This run uses the IHP SG13G2 PDK with a modified .lib file. The gates' delay, capacitance and power values were changed, so the results differ from those of the original IHP SG13G2. The other PDK files (.lef, .gds, wire RC) are unchanged.

==> src/rtl/decode_stage_reg.sv <==
// Registered MIPS decode stage: field split, R/I/J classification, immediate and jump-target
// generation, write-back register selection. Load-use hazard bubbles are built with DECODE_HAZARD_EN.
module decode_stage_reg #(
    parameter int INSTR_W = 32,
    parameter int OP_W    = 6,
    parameter int REG_AW  = 5,
    parameter int SH_W    = 5,
    parameter int FN_W    = 6,
    parameter int IMM_W   = 16,
    parameter int DATA_W  = 32,
    parameter int CNT_W   = 16
) (
    input  logic               clk,
    input  logic               rst,
    input  logic               in_valid,
    input  logic [INSTR_W-1:0] in_instr,
    input  logic [DATA_W-1:0]  in_pc,
    input  logic               stall,
    input  logic               flush,
    input  logic               ex_mem_read,
    input  logic [REG_AW-1:0]  ex_rt,
    output logic               hazard_stall,
    output logic               out_valid,
    output logic [OP_W-1:0]    opcode,
    output logic [REG_AW-1:0]  rs,
    output logic [REG_AW-1:0]  rt,
    output logic [REG_AW-1:0]  rd,
    output logic [SH_W-1:0]    shamt,
    output logic [FN_W-1:0]    funct,
    output logic [1:0]         itype,
    output logic [DATA_W-1:0]  imm_ext,
    output logic [DATA_W-1:0]  jump_target,
    output logic [REG_AW-1:0]  dst_reg,
    output logic               reg_write,
    output logic [DATA_W-1:0]  out_pc,
    output logic [CNT_W-1:0]   bubble_cnt
);
    // Handshake: in_valid qualifies in_instr/in_pc; there is no ready. Upstream must hold IF/ID
    // while stall or hazard_stall is high, and out_valid qualifies every registered output.

    localparam logic [1:0] ITYPE_R = 2'd0;
    localparam logic [1:0] ITYPE_I = 2'd1;
    localparam logic [1:0] ITYPE_J = 2'd2;

    localparam logic [OP_W-1:0] OP_J    = OP_W'(6'h02);
    localparam logic [OP_W-1:0] OP_JAL  = OP_W'(6'h03);
    localparam logic [OP_W-1:0] OP_BEQ  = OP_W'(6'h04);
    localparam logic [OP_W-1:0] OP_BNE  = OP_W'(6'h05);
    localparam logic [OP_W-1:0] OP_ANDI = OP_W'(6'h0C);
    localparam logic [OP_W-1:0] OP_ORI  = OP_W'(6'h0D);
    localparam logic [OP_W-1:0] OP_XORI = OP_W'(6'h0E);
    localparam logic [OP_W-1:0] OP_LUI  = OP_W'(6'h0F);
    localparam logic [FN_W-1:0] FN_JR   = FN_W'(6'h08);

    typedef struct packed {
        logic [OP_W-1:0]   opcode;
        logic [REG_AW-1:0] rs;
        logic [REG_AW-1:0] rt;
        logic [REG_AW-1:0] rd;
        logic [SH_W-1:0]   shamt;
        logic [FN_W-1:0]   funct;
        logic [1:0]        itype;
        logic [DATA_W-1:0] imm_ext;
        logic [DATA_W-1:0] jump_target;
        logic [REG_AW-1:0] dst_reg;
        logic              reg_write;
        logic [DATA_W-1:0] pc;
    } dec_t;

    logic [OP_W-1:0]   f_op;
    logic [REG_AW-1:0] f_rs;
    logic [REG_AW-1:0] f_rt;
    logic [REG_AW-1:0] f_rd;
    logic [SH_W-1:0]   f_sh;
    logic [FN_W-1:0]   f_fn;
    logic [IMM_W-1:0]  f_imm;
    logic [DATA_W-1:0] pc_plus4;
    logic              is_r;
    logic              is_j;
    logic              hazard_w;
    dec_t              dec_now;

    dec_t              dec_d, dec_q;
    logic              valid_d, valid_q;
    logic [CNT_W-1:0]  cnt_d, cnt_q;

    assign f_op     = in_instr[INSTR_W-1 -: OP_W];
    assign f_rs     = in_instr[INSTR_W-OP_W-1 -: REG_AW];
    assign f_rt     = in_instr[INSTR_W-OP_W-REG_AW-1 -: REG_AW];
    assign f_rd     = in_instr[INSTR_W-OP_W-2*REG_AW-1 -: REG_AW];
    assign f_sh     = in_instr[FN_W +: SH_W];
    assign f_fn     = in_instr[FN_W-1:0];
    assign f_imm    = in_instr[IMM_W-1:0];
    assign pc_plus4 = in_pc + DATA_W'(4);
    assign is_r     = (f_op == '0);
    assign is_j     = (f_op == OP_J) || (f_op == OP_JAL);

    always_comb begin
        dec_now        = '0;
        dec_now.opcode = f_op;
        dec_now.rs     = f_rs;
        dec_now.rt     = f_rt;
        dec_now.rd     = f_rd;
        dec_now.shamt  = f_sh;
        dec_now.funct  = f_fn;
        dec_now.pc     = in_pc;
        dec_now.itype  = is_r ? ITYPE_R : (is_j ? ITYPE_J : ITYPE_I);
        // Upper bits of PC+4 survive; the 26-bit index fills the low 28 bits word-aligned.
        dec_now.jump_target = (pc_plus4 & ({DATA_W{1'b1}} << 28)) | DATA_W'({in_instr[25:0], 2'b00});

        if (f_op == OP_ANDI || f_op == OP_ORI || f_op == OP_XORI) begin
            dec_now.imm_ext = {{(DATA_W-IMM_W){1'b0}}, f_imm};
        end else if (f_op == OP_LUI) begin
            dec_now.imm_ext = DATA_W'(f_imm) << (DATA_W-IMM_W);
        end else begin
            dec_now.imm_ext = {{(DATA_W-IMM_W){f_imm[IMM_W-1]}}, f_imm};
        end

        if (is_r) begin
            dec_now.dst_reg   = f_rd;
            dec_now.reg_write = (f_fn != FN_JR);
        end else if ((f_op >= OP_W'(6'h08) && f_op <= OP_W'(6'h0F)) ||
                     (f_op >= OP_W'(6'h20) && f_op <= OP_W'(6'h25))) begin
            dec_now.dst_reg   = f_rt;
            dec_now.reg_write = 1'b1;
        end else if (f_op == OP_JAL) begin
            dec_now.dst_reg   = '1;
            dec_now.reg_write = 1'b1;
        end
    end

`ifdef DECODE_HAZARD_EN
    logic rt_is_src;
    assign rt_is_src = is_r || (f_op == OP_BEQ) || (f_op == OP_BNE) ||
                       (f_op >= OP_W'(6'h28) && f_op <= OP_W'(6'h2B));
    assign hazard_w  = in_valid && ex_mem_read && (ex_rt != '0) &&
                       (((ex_rt == f_rs) && !is_j) || ((ex_rt == f_rt) && rt_is_src));
`else
    logic unused_ok;
    assign hazard_w  = 1'b0;
    assign unused_ok = ^{ex_mem_read, ex_rt};
`endif

    assign hazard_stall = hazard_w;

    always_comb begin
        dec_d   = dec_q;
        valid_d = valid_q;
        cnt_d   = cnt_q;
        if (flush) begin
            dec_d   = '0;
            valid_d = 1'b0;
        end else if (stall) begin
            dec_d   = dec_q;
        end else if (hazard_w) begin
            dec_d   = '0;
            valid_d = 1'b0;
            if (cnt_q != '1) cnt_d = cnt_q + CNT_W'(1);
        end else begin
            valid_d = in_valid;
            dec_d   = in_valid ? dec_now : '0;
        end
    end

    always_ff @(posedge clk) begin
        if (rst) begin
            dec_q   <= '0;
            valid_q <= 1'b0;
            cnt_q   <= '0;
        end else begin
            dec_q   <= dec_d;
            valid_q <= valid_d;
            cnt_q   <= cnt_d;
        end
    end

    assign out_valid   = valid_q;
    assign opcode      = dec_q.opcode;
    assign rs          = dec_q.rs;
    assign rt          = dec_q.rt;
    assign rd          = dec_q.rd;
    assign shamt       = dec_q.shamt;
    assign funct       = dec_q.funct;
    assign itype       = dec_q.itype;
    assign imm_ext     = dec_q.imm_ext;
    assign jump_target = dec_q.jump_target;
    assign dst_reg     = dec_q.dst_reg;
    assign reg_write   = dec_q.reg_write;
    assign out_pc      = dec_q.pc;
    assign bubble_cnt  = cnt_q;
endmodule

==> config.mk <==
export PLATFORM = ihp-sg13g2
export DESIGN_NAME = decode_stage_reg
export DESIGN_NICKNAME = d
export VERILOG_FILES = /design/src/rtl/decode_stage_reg.sv
export SDC_FILE = /design/constraint.sdc
export NUM_CORES = 1
export LEC_CHECK = 0
export CORE_MARGIN = 20
export CORE_UTILIZATION = 35
export DETAILED_ROUTE_END_ITERATION = 16
export DONT_BUFFER_PORTS = 1
export LIB_FILES = /design/modified/sg13g2_stdcell_typ_1p20V_25C.lib
export SLEW_MARGIN = 15
export SYNTH_ARGS = -nofsm -noshare
export SYNTH_HDL_FRONTEND = slang
export SYNTH_SLANG_ARGS = --single-unit
export TNS_END_PERCENT = 100
==> constraint.sdc <==
create_clock -name clk -period 1 [get_ports clk]
set_input_delay 0.05 -clock clk [delete_from_list [all_inputs] [get_ports clk]]
set_output_delay 0.05 -clock clk [all_outputs]
set_load 0.01 [all_outputs]
==> ihp-sg13g2_excerpts/config.mk <==
# Excerpt of ihp-sg13g2/config.mk
# The design's config.mk overrides what is set with ?=.
export DONT_USE_CELLS += \
sg13g2_lgcp_1 \
sg13g2_sighold \
sg13g2_slgcp_1 \
sg13g2_dfrbp_2
export IO_PLACER_V ?= Metal2
export IO_PLACER_H ?= Metal3
export MIN_ROUTING_LAYER    ?= Metal2
export MAX_ROUTING_LAYER    ?= Metal5
==> ihp-sg13g2_excerpts/tech.lef <==
# Excerpt of ihp-sg13g2/lef/sg13g2_tech.lef
LAYER Metal1
  TYPE ROUTING ;
  DIRECTION HORIZONTAL ;
  PITCH 0.42 ;
  WIDTH 0.16 ;
END Metal1
LAYER Metal2
  TYPE ROUTING ;
  DIRECTION VERTICAL ;
  PITCH 0.48 ;
  WIDTH 0.20 ;
END Metal2
LAYER Metal3
  TYPE ROUTING ;
  DIRECTION HORIZONTAL ;
  PITCH 0.42 ;
  WIDTH 0.20 ;
END Metal3
LAYER Metal4
  TYPE ROUTING ;
  DIRECTION VERTICAL ;
  PITCH 0.48 ;
  WIDTH 0.20 ;
END Metal4
LAYER Metal5
  TYPE ROUTING ;
  DIRECTION HORIZONTAL ;
  PITCH 0.42 ;
  WIDTH 0.20 ;
END Metal5
# Excerpt of ihp-sg13g2/lef/sg13g2_stdcell.lef
SITE CoreSite
  CLASS CORE ;
  SIZE 0.48 BY 3.78 ;
END CoreSite
==> ihp-sg13g2_excerpts/setRC.tcl <==
# Excerpt of ihp-sg13g2/setRC.tcl
# kohm/um and pF/um, for estimates until the routed wires are extracted.
set_layer_rc -layer Metal2 -resistance 2.53519E-03 -capacitance 1.69121E-04
set_layer_rc -layer Metal3 -resistance 1.54329E-03 -capacitance 1.82832E-04
set_layer_rc -layer Metal4 -resistance 6.31424E-04 -capacitance 1.66454E-04
set_layer_rc -layer Metal5 -resistance 6.84051E-04 -capacitance 8.57431E-05
set_wire_rc -signal -resistance 2.07259E-03 -capacitance 1.73072E-04
set_wire_rc -clock -resistance 2.48603E-03 -capacitance 1.44812E-04
==> ihp-sg13g2_excerpts/modified/cells.lib <==
/* modified .lib (not the original values) */
/* An excerpt, not the whole library; the values are the modified ones that the flow read. Cells:
   for some kinds of gate, the type with the most total area after synthesis. It also covers part of
   the worst setup path after layout. Delay tables are given for some arcs of that path, cut to the
   rows and columns near its slews and loads. The other tables are samples, cut to their first index
   points. Everything else is left out. */
/* /design/modified/sg13g2_stdcell_typ_1p20V_25C.lib (modified) */
library (sg13g2_stdcell_typ_1p20V_25C) {
  delay_model : table_lookup;
  capacitive_load_unit (1,pf);
  leakage_power_unit : "1pW";
  time_unit : "1ns";
  voltage_unit : "1V";
  nom_voltage : 1.2;
  power_lut_template (POWER_7x7ds1) {
    variable_1 : input_transition_time;
    variable_2 : total_output_net_capacitance;
  }
  lu_table_template (TIMING_DELAY_7x7ds1) {
    variable_1 : input_net_transition;
    variable_2 : total_output_net_capacitance;
  }
  power_lut_template (passive_POWER_7x1ds1) {
    variable_1 : input_transition_time;
  }
  cell (sg13g2_a21oi_1) {
    area : 9.072;
    pin (Y) {
      direction : "output";
      function : "!((A1*A2)+B1)";
      timing () {
        related_pin : "A2";
        timing_sense : negative_unate;
        timing_type : combinational;
        cell_rise (TIMING_DELAY_7x7ds1) {
          index_1 ("0.174, 0.3294");
          index_2 ("0.001, 0.0234, 0.039");
          values ( \
            "0.119162, 0.294496, 0.403214", \
            "0.145608, 0.352903, 0.468653" \
          );
        }
        cell_fall (TIMING_DELAY_7x7ds1) {
          index_1 ("0.0966, 0.174");
          index_2 ("0.001, 0.0234");
          values ( \
            "0.086305, 0.208944", \
            "0.108833, 0.247428" \
          );
        }
      }
    }
    pin (A1) {
      direction : "input";
      capacitance : 0.00364684;
    }
    pin (A2) {
      direction : "input";
      capacitance : 0.00368988;
    }
    pin (B1) {
      direction : "input";
      capacitance : 0.00348273;
    }
  }
  cell (sg13g2_a22oi_1) {
    area : 10.8486;
    cell_leakage_power : 119.424;
    pin (Y) {
      direction : "output";
      function : "!((A1*A2)+(B1*B2))";
      internal_power () {
        related_pin : "B2";
        rise_power (POWER_7x7ds1) {
          index_1 ("0.0186, 0.0966");
          index_2 ("0.001, 0.0234, 0.039");
          values ( \
            "0.00267612, 0.00292882, 0.00291662", \
            "0.00240226, 0.00269498, 0.00275746" \
          );
        }
      }
    }
    pin (A1) {
      direction : "input";
      capacitance : 0.00375537;
    }
    pin (A2) {
      direction : "input";
      capacitance : 0.00374578;
    }
    pin (B1) {
      direction : "input";
      capacitance : 0.00367582;
    }
    pin (B2) {
      direction : "input";
      capacitance : 0.00364862;
    }
  }
  cell (sg13g2_and2_1) {
    area : 9.072;
    cell_leakage_power : 114.216;
    pin (X) {
      direction : "output";
      function : "(A*B)";
      timing () {
        related_pin : "A";
        timing_sense : positive_unate;
        timing_type : combinational;
        cell_rise (TIMING_DELAY_7x7ds1) {
          index_1 ("0.0186, 0.0966");
          index_2 ("0.001, 0.0234");
          values ( \
            "0.0921535, 0.187764", \
            "0.136897, 0.233861" \
          );
        }
      }
    }
    pin (A) {
      direction : "input";
      capacitance : 0.00244086;
    }
    pin (B) {
      direction : "input";
      capacitance : 0.00243468;
    }
  }
  cell (sg13g2_buf_1) {
    area : 7.2576;
    cell_leakage_power : 63.9839;
    pin (X) {
      direction : "output";
      function : "A";
    }
    pin (A) {
      direction : "input";
      capacitance : 0.00235393;
    }
  }
  cell (sg13g2_dfrbpq_1) {
    area : 48.9888;
    cell_leakage_power : 382.887;
    pin (Q) {
      direction : "output";
      function : "IQ";
      timing () {
        related_pin : "CLK";
        timing_sense : non_unate;
        timing_type : rising_edge;
        cell_rise (TIMING_DELAY_7x7ds1) {
          index_1 ("0.0186, 0.0966");
          index_2 ("0.001, 0.0234");
          values ( \
            "0.131302, 0.186107", \
            "0.162862, 0.21815" \
          );
        }
      }
    }
    pin (CLK) {
      direction : "input";
      capacitance : 0.00243732;
      internal_power () {
        rise_power (passive_POWER_7x1ds1) {
          index_1 ("0.0186, 0.0966");
          values ( \
            "0.0170121, 0.0164172" \
          );
        }
      }
    }
    pin (D) {
      direction : "input";
      capacitance : 0.00124927;
    }
    pin (RESET_B) {
      direction : "input";
      capacitance : 0.00447626;
    }
    ff (IQ,IQN) {
      clear : "RESET_B'";
      clocked_on : "CLK";
      next_state : "D";
    }
  }
  cell (sg13g2_dlygate4sd3_1) {
    area : 16.3296;
    pin (X) {
      direction : "output";
      function : "A";
      timing () {
        related_pin : "A";
        timing_sense : positive_unate;
        timing_type : combinational;
        cell_fall (TIMING_DELAY_7x7ds1) {
          index_1 ("0.0186, 0.0966");
          index_2 ("0.001, 0.0234, 0.039, 0.0648");
          values ( \
            "0.531216, 0.646837, 0.705258, 0.794519", \
            "0.595071, 0.710656, 0.768312, 0.858174" \
          );
        }
      }
    }
    pin (A) {
      direction : "input";
      capacitance : 0.00156182;
    }
  }
  cell (sg13g2_inv_1) {
    area : 5.4432;
    cell_leakage_power : 43.4722;
    pin (Y) {
      direction : "output";
      function : "!(A)";
      timing () {
        related_pin : "A";
        timing_sense : negative_unate;
        timing_type : combinational;
        cell_rise (TIMING_DELAY_7x7ds1) {
          index_1 ("0.0186, 0.0966");
          index_2 ("0.001, 0.0234");
          values ( \
            "0.024472, 0.101027", \
            "0.0474017, 0.151581" \
          );
        }
      }
    }
    pin (A) {
      direction : "input";
      capacitance : 0.0030395;
    }
  }
  cell (sg13g2_nand2_1) {
    area : 7.2576;
    cell_leakage_power : 45.4975;
    pin (Y) {
      direction : "output";
      function : "!(A*B)";
    }
    pin (A) {
      direction : "input";
      capacitance : 0.00277049;
    }
    pin (B) {
      direction : "input";
      capacitance : 0.002859;
    }
  }
  cell (sg13g2_nand4_1) {
    area : 10.8864;
    pin (Y) {
      direction : "output";
      function : "!(A*B*C*D)";
      timing () {
        related_pin : "C";
        timing_sense : negative_unate;
        timing_type : combinational;
        cell_fall (TIMING_DELAY_7x7ds1) {
          index_1 ("0.0186, 0.0966");
          index_2 ("0.001, 0.0234");
          values ( \
            "0.10453, 0.33939", \
            "0.138389, 0.378975" \
          );
        }
      }
    }
    pin (A) {
      direction : "input";
      capacitance : 0.00275619;
    }
    pin (B) {
      direction : "input";
      capacitance : 0.00288993;
    }
    pin (C) {
      direction : "input";
      capacitance : 0.00290791;
    }
    pin (D) {
      direction : "input";
      capacitance : 0.00287937;
    }
  }
  cell (sg13g2_nor2_1) {
    area : 7.2576;
    cell_leakage_power : 63.0219;
    pin (Y) {
      direction : "output";
      function : "!(A+B)";
      timing () {
        related_pin : "A";
        timing_sense : negative_unate;
        timing_type : combinational;
        cell_rise (TIMING_DELAY_7x7ds1) {
          index_1 ("0.0966, 0.174, 0.3294, 0.6408");
          index_2 ("0.001, 0.0234");
          values ( \
            "0.0734839, 0.228525", \
            "0.0878842, 0.25894", \
            "0.105509, 0.31244", \
            "0.126754, 0.397301" \
          );
        }
      }
      internal_power () {
        related_pin : "B";
        rise_power (POWER_7x7ds1) {
          index_1 ("0.0186, 0.0966, 0.174");
          index_2 ("0.001, 0.0234, 0.039");
          values ( \
            "0.00188939, 0.00224278, 0.0022449", \
            "0.00181883, 0.00202853, 0.00205858", \
            "0.00194916, 0.00200982, 0.00202593" \
          );
        }
      }
    }
    pin (A) {
      direction : "input";
      capacitance : 0.00258458;
    }
    pin (B) {
      direction : "input";
      capacitance : 0.0024812;
    }
  }
  cell (sg13g2_o21ai_1) {
    area : 9.072;
    cell_leakage_power : 78.5168;
    pin (Y) {
      direction : "output";
      function : "!((A1+A2)*B1)";
      timing () {
        related_pin : "A1";
        timing_sense : negative_unate;
        timing_type : combinational;
        cell_rise (TIMING_DELAY_7x7ds1) {
          index_1 ("0.0186, 0.0966, 0.174");
          index_2 ("0.001, 0.0234, 0.039");
          values ( \
            "0.0808782, 0.270589, 0.400491", \
            "0.115371, 0.309799, 0.440043", \
            "0.1378, 0.343356, 0.474077" \
          );
        }
      }
    }
    pin (A1) {
      direction : "input";
      capacitance : 0.00337155;
    }
    pin (A2) {
      direction : "input";
      capacitance : 0.0033406;
    }
    pin (B1) {
      direction : "input";
      capacitance : 0.00320963;
    }
  }
  cell (sg13g2_or2_1) {
    area : 9.072;
    cell_leakage_power : 76.9797;
    pin (X) {
      direction : "output";
      function : "(A+B)";
      timing () {
        related_pin : "A";
        timing_sense : positive_unate;
        timing_type : combinational;
        cell_rise (TIMING_DELAY_7x7ds1) {
          index_1 ("0.0186, 0.0966, 0.174");
          index_2 ("0.001, 0.0234");
          values ( \
            "0.062567, 0.135799", \
            "0.103819, 0.177631", \
            "0.130422, 0.205199" \
          );
        }
      }
    }
    pin (A) {
      direction : "input";
      capacitance : 0.00202437;
    }
    pin (B) {
      direction : "input";
      capacitance : 0.00188364;
    }
  }
  cell (sg13g2_tiehi) {
    area : 7.2576;
    cell_leakage_power : 56.3241;
    pin (L_HI) {
      direction : "output";
      function : "1";
    }
  }
  cell (sg13g2_xor2_1) {
    area : 14.5152;
    cell_leakage_power : 114.587;
    pin (X) {
      direction : "output";
      function : "(A^B)";
      timing () {
        related_pin : "A";
        timing_sense : non_unate;
        timing_type : combinational;
        cell_rise (TIMING_DELAY_7x7ds1) {
          index_1 ("0.0186, 0.0966");
          index_2 ("0.001, 0.0234, 0.039");
          values ( \
            "0.0575517, 0.186854, 0.275412", \
            "0.0855928, 0.219292, 0.308138" \
          );
        }
      }
    }
    pin (A) {
      direction : "input";
      capacitance : 0.00580272;
    }
    pin (B) {
      direction : "input";
      capacitance : 0.00518697;
    }
  }
}
Results with the modified .lib:
Word-level counts from Yosys, hierarchy flattened:

Cells that the tools add are included.

* register bits: 137
* input bits: 75
* output and inout port bits: 154
* word-level logic and storage cells: 42

* add/sub/neg operators: 1
* $lt $le $gt $ge: 4
* eq/ne operators: 7
* multiplexer cells: 8
* bitwise gates (word level): 1
* reduce and logical (&&, ||, !) cells: 8

Operator list (number)
* 136-bit two-way mux: 1
* 32-bit by 3-bit adder with 32-bit output, second input constant: 1
* 32-bit two-way mux: 1
* 32-bit by 28-bit OR with 32-bit output: 1
* 31-bit two-way mux: 1
* 6-bit by 4-bit == test with 1-bit output, second input constant: 4
* 6-bit two-way mux: 3
* 6-bit by 2-bit == test with 1-bit output, second input constant: 2
* 6-bit by 4-bit greater-or-equal comparator with 1-bit output, second input constant: 1
* 6-bit greater-or-equal comparator, second input constant: 1
* 6-bit by 4-bit less-or-equal comparator with 1-bit output, second input constant: 1
* 6-bit less-or-equal comparator, second input constant: 1
* 6-bit logical NOT: 1
* 6-bit by 4-bit != test with 1-bit output, second input constant: 1
* 1-bit logical OR: 4
* 2-bit two-way mux: 2
* 1-bit logical AND: 2
* 2-bit OR reduction: 1

Depth between registers and ports, before layout:

* word-level depth: 6
* gate-level depth with buffers: 7

Worst setup path before layout:

No wires, ideal clock.

* path type: input to register
* start: in in_pc[10]
* end: reg dec_q (netlist bit jump_target[31])
* setup time: 0.100 ns
* data arrival time: 0.968 ns
* required time: 0.900 ns
* path slack: -0.068 ns
* stages: 5
* buffers on the path: 0
* path through: nand4_1 -> nor4_1 -> nand3_1 -> nor4_1 -> a21o_1

* longest elaborated chain between the ends: 3

RTL lines
* start, declared: line 17 `input logic [DATA_W-1:0] in_pc,`
* 32-bit by 3-bit adder with 32-bit output: line 94 `assign pc_plus4 = in_pc + DATA_W'(4);`
* 32-bit by 28-bit OR with 32-bit output: line 109 `dec_now.jump_target = (pc_plus4 & ({DATA_W{1'b1}} << 28)) | DATA_W'({in_instr[25:0], 2'b00});`
* 136-bit two-way mux: line 161 `dec_d = in_valid ? dec_now : '0;`
* end signal, assigned: line 167 `dec_q <= '0;`
* end signal, assigned: line 171 `dec_q <= dec_d;`
* end, declared: line 83 `dec_t dec_d, dec_q;`

No other way between the ends.
A chain may end at the register's enable or synchronous reset.

Worst setup path in the final report:

* start: in in_instr[5]
* end: reg dec_q (netlist bit reg_write)

* longest elaborated chain between the ends: 3

RTL lines
* start, declared: line 16 `input logic [INSTR_W-1:0] in_instr,`
* 6-bit by 4-bit != test with 1-bit output: line 121 `dec_now.reg_write = (f_fn != FN_JR);`
* 6-bit two-way mux: line 119 `if (is_r) begin`
* 136-bit two-way mux: line 161

No other way between the ends.

The excerpt's cells in the synthesized netlist:

Instances and area
* dfrbpq_1: number 109, area 5339.8 µm²
* a22oi_1: number 83, area 900.4 µm²
* nor2_1: number 87, area 631.4 µm²
* buf_1: number 78, area 566.1 µm²
* a21oi_1: number 32, area 290.3 µm²
* nand2_1: number 39, area 283.0 µm²
* o21ai_1: number 14, area 127.0 µm²
* nand4_1: number 10, area 108.9 µm²
* inv_1: number 6, area 32.7 µm²
* xor2_1: number 2, area 29.0 µm²
* or2_1: number 3, area 27.2 µm²
* and2_1: number 1, area 9.1 µm²
* tiehi: number 1, area 7.3 µm²
* other types (13): number 44, area 500.8 µm²
* all cells: number 509, area 8852.9 µm²

Cell delays on the worst setup path of the routed design:

Loads are pin plus wire capacitance. Wire resistance can move a delay away from a plain table lookup.

* path type: input to register
* input arrival: 0.0500 ns

Arcs
* dlygate4sd3_1: pins A to X, edge in and out fall to fall, input wire delay 0.0000 ns, input transition 0.0001 ns, load capacitance 0.0331 pF, arc delay 0.6674 ns, arrival at the output 0.7175 ns
* nor2_1: pins A to Y, edge in and out fall to rise, input wire delay 0.0013 ns, input transition 0.1862 ns, load capacitance 0.0043 pF, arc delay 0.1150 ns, arrival at the output 0.8337 ns
* nand4_1: pins C to Y, edge in and out rise to fall, input wire delay 0.0000 ns, input transition 0.0839 ns, load capacitance 0.0112 pF, arc delay 0.2415 ns, arrival at the output 1.0752 ns
* a21oi_1: pins A2 to Y, edge in and out fall to rise, input wire delay 0.0003 ns, input transition 0.2276 ns, load capacitance 0.0049 pF, arc delay 0.1608 ns, arrival at the output 1.2362 ns
* a21oi_1: pins A2 to Y, edge in and out rise to fall, input wire delay 0.0000 ns, input transition 0.1031 ns, load capacitance 0.0021 pF, arc delay 0.0941 ns, arrival at the output 1.3304 ns

* data arrival time: 1.3304 ns
* required time: 1.3696 ns
* path slack: 0.0392 ns

Results with the modified .lib:
==> impl_summary.md <==
Outcome
The flow ran to the end, but the final reports show violations. The final reports fail on hold timing, fanout limit.

Hold path
The sink of the worst hold path is out_pc[6]$_SDFFE_PP0N_. The type of the worst min-delay path is in -> reg. In this run the most critical hold path is launched from in_pc[6]. Counting instances, the worst hold path has a depth of 2.

Synthesis
After synthesis, the most frequently instantiated cells are sg13g2_dfrbpq_1, sg13g2_nor2_1, sg13g2_a22oi_1, sg13g2_buf_1, sg13g2_nand2_1. The post-synthesis sequential area ratio is 0.6032. The synthesized cell area is 8856 um^2. The main flop type after synthesis is sg13g2_dfrbpq_1. sg13g2_dfrbpq_1 is the most common cell in the netlist. The share of synthesized area in the top cell type comes to 0.6032.

The library cell occupying the most area in the post-synthesis netlist is sg13g2_dfrbpq_1. For this run, the number of Yosys warnings is 1. The average instance in the mapped netlist occupies 17.40 um^2. After synthesis, the cell types taking the most area are sg13g2_dfrbpq_1, sg13g2_a22oi_1, sg13g2_nor2_1, sg13g2_buf_1, sg13g2_a21oi_1. The number of flip-flops and latches in the synthesized netlist is 109.

The number of cells produced by synthesis is approximately 510. Synthesis instantiated 26 different standard cells from the library.

Critical path
The worst setup path is captured at a register. The worst reg-to-reg path cell count is 3. The family with the most delay on the worst path is buffers and inverters. The most common cell type on the critical path is sg13g2_a21oi_1. The critical path in this run is classified as in -> reg.

The worst endpoint required time is approximately 1.4 ns. The worst path buffer plus inverter count is 1. Setup slack on the worst reg-to-reg path comes out at 0.31 ns. For this run, the slowest stage of the critical path takes 0.67 ns. The highest fanout seen on the critical path is 4.

The worst register-to-register path ends at jump_target[31]$_SDFFE_PP0N_. The critical path goes through dlygate4sd3_1, nor2_1, nand4_1, a21oi_1, a21oi_1. The largest individual stage delay along the critical path comes from the cell sg13g2_dlygate4sd3_1.

The startpoint identified for the worst register-to-register timing path is jump_target[31]$_SDFFE_PP0N_. The endpoint arrival time on the critical path is roughly 1.3 ns. STA classifies the critical path startpoint as a primary input.

STA
The max-fanout violation count came to 1. The transition time of the tightest slew-check pin is 0.2649 ns. The max-slew violation count was 0. The clock arrives with 0 ns of skew.

The minimum period implied by the final worst setup slack is 0.9608 ns. The final critical-path share of the clock period is 0.9608. The hold violation count in the final report came to roughly 110.

The worst hold margin is -0.2941 ns. The relative slew slack is 0.8943. Setup repair after global routing left no endpoint under its margin. In the final timing run, aggregate negative setup slack is 0 ns. The highest achievable clock rate is 1041 MHz. Setup violations remaining at the end of the flow were counted as 0.

Placement
The congestion estimate from routability-driven global placement came to 0.5869. The cell area after placement is roughly 9700 um^2. The number of port buffers is 0. In this run, placement finished with an instance count of 610. The HPWL after detailed placement is 17230 um.

Final layout
The final non-filler cell total is slightly below 700. The number of diodes is 0. The total number of nets in the final design is 752. The number of filler cells placed in the layout is ~1400.

Of the cells placed in the final design, the portion with a size suffix greater than 1 is 0.07522. The area growth from synthesis to layout is 27.66%. Summing all non-filler instances in the final layout gives an area of 11310 um^2.

Power and ir drop
In this run the static leakage power is 0.8362 uW. VDD sags by at most 15.45 mV. Cell internal power was estimated by the tool at between 10000 and 15000 uW. The sequential group share of total power is 0.690. The clock share of power is 0.272. Of the total power, the share spent switching nets is 0.1144. In this run the power spent charging and discharging nets is about 1500 uW. The power per unit of standard cell area is between 1000 and 1500 nW/um^2.

The share of total power dissipated in combinational logic is 0.038.

Die
In this run the core area contains 41 standard-cell rows. Measured along the x axis, the die boundary spans between 150 and 200 um. The core area is ~25000 um^2. The initial cell density of the core is 0.3597.

The top-level port count is 229. The die covers approximately 40000 um^2. The height of the die is between 150 and 200 um. The well-tap cell count is 0.

Drt
The first TritonRoute pass finished after 4 iterations. The violation count after the first detailed-routing iteration is 202. After detailed routing, the Metal4 layer carries roughly 420 um of wire.

The average routed wire per standard cell is around 33 um. After detailed routing, the number of remaining DRC violations is 0. The detail route stage leaves a number of antenna-violating nets equal to 0. After detailed routing, the number of vias per cell comes to about 5.9. The via count is approximately 4000. The detailed-routing wirelength on Metal2 is around 11000 um. The aggregate routed wire length is between 20000 and 25000 um. Detailed routing placed a total of 10520 um of wire on Metal3.

Run
The number of maximum-capacitance constraint violations is 0.

CTS
The clock tree synthesis step divided the H-tree into 4 levels. After clock tree synthesis, the clock-pin slew on the worst setup and hold paths is about 0.05 ns. The later pin in the worst-skew pair is clocked with a latency of between 0.4 and 0.5 ns. The clock passes through at most 2 buffers. The cell chosen for the clock root is sg13g2_buf_8. The sink count of the clock tree is 109. The TritonCTS clock tree is done.

The number of buffers added by the clock tree synthesis step is 17.

Global routing
The number of global-route vias before repair is 4058. Entering global routing, the biggest net connects ~110 pins. The first global-routing pass estimated about 32000 um of wire. The global route total overflow is 0. Across every metal layer, demand over resource in global routing totals 0.07414. The initial antenna violation count is 0.
==> layer usage <==
metal | up-vias | global-route usage | share of wire
Metal2 | 1870 | 0.1729 | 0.50
Metal5 | - | 0 | 0.00041
Metal4 | 2 | 0.0006772 | 0.019
Metal1 | 2036 | - | -
Metal3 | 103 | 0.1277 | 0.48
==> logic make-up after synthesis <==
kind of cell,count (synthesis),synth area share
and+or+nand+nor,160,0.1433
AOI/OAI and AO/OA,146,0.1732
DFF,109,0.6032
buffers and inverters,90,0.07542
xor gates and xnor gates,2,0.003279
other,2,0.001640
==> per-stage QoR <==
| stage | power [uW] | setup WS [ns] | util |
|---|---|---|---|
| final | 13440 | 0.03922 | 0.4591 |
| after global routing | 13740 | 0.01355 | 0.4591 |
| after CTS | 13510 | 0.01570 | 0.4545 |
| after detailed placement | 9753 | -0.4949 | 0.3951 |
| after global placement | 9740 | -0.3714 | 0.3945 |
| after floorplan | 9676 | -0.05892 | - |
==> power groups by stage <==
| stage | logic, uW | clock network (uW) | registers (uW) |
|---|---|---|---|
| floorplan | 294 | 0 | 9380 |
| global placement | 326 | 0 | 9410 |
| detailed placement | 336 | 0 | 9420 |
| CTS | 474 | 3760 | 9270 |
| global route | 562 | 3910 | 9270 |
| finish | 507 | 3660 | 9270 |
==> what timing repair did <==
action / 4_1_cts / 5_1_grt
hold endpoints to repair: 109 / 108
setup buffers: 0 / 0
hold buffers: 42 / 6
endpoints found under the setup margin: 0 / 9
gates resized for setup: 0 / 3
==> layout by cell type (no fill, tap or decap), drive strengths merged <==
cell         count
nand4           10
xor2             2
dfrbpq         109
or3              1
nor4             3
and2             1
buf             79
nor3             5
a21o            17
nand2b           1
tielo           19
inv              6
a21oi           32
nand2           40
dlygate4sd3     48
nand3            7
nand3b           1
tiehi          109
nor2b            1
a22oi           83
nor2            87
or2              3
o21ai           14
==> worst max-delay path by stage <==
| stage | from | end | slack [ns] | cells past startpoint |
|---|---|---|---|---|
| 6_report | in_instr[5] | reg_write$_SDFFE_PP0N_ | 0.04 | 5 |
| 2_1_floorplan | in_instr[30] | imm_ext[22]$_SDFFE_PP0N_ | -0.06 | 6 |
| 3_3_place_gp | in_pc[10] | jump_target[29]$_SDFFE_PP0N_ | -0.37 | 6 |
| 5_1_grt | in_instr[5] | reg_write$_SDFFE_PP0N_ | 0.01 | 5 |
| 3_5_place_dp | stall | out_pc[24]$_SDFFE_PP0N_ | -0.49 | 7 |
| 4_1_cts | stall | out_pc[24]$_SDFFE_PP0N_ | 0.02 | 7 |
==> cell type report <==
class | count | area (um^2) | share of cell area
inverter | 6 | 32.66 | 0.002889
multi-input combinational | 308 | 2849 | 0.2520
clock buffer | 20 | 776.6 | 0.06869
timing repair buffer | 107 | 1379 | 0.1220
tie | 128 | 929.0 | 0.08217
sequential | 109 | 5340 | 0.4723
Power figures use the tool's default switching activity.
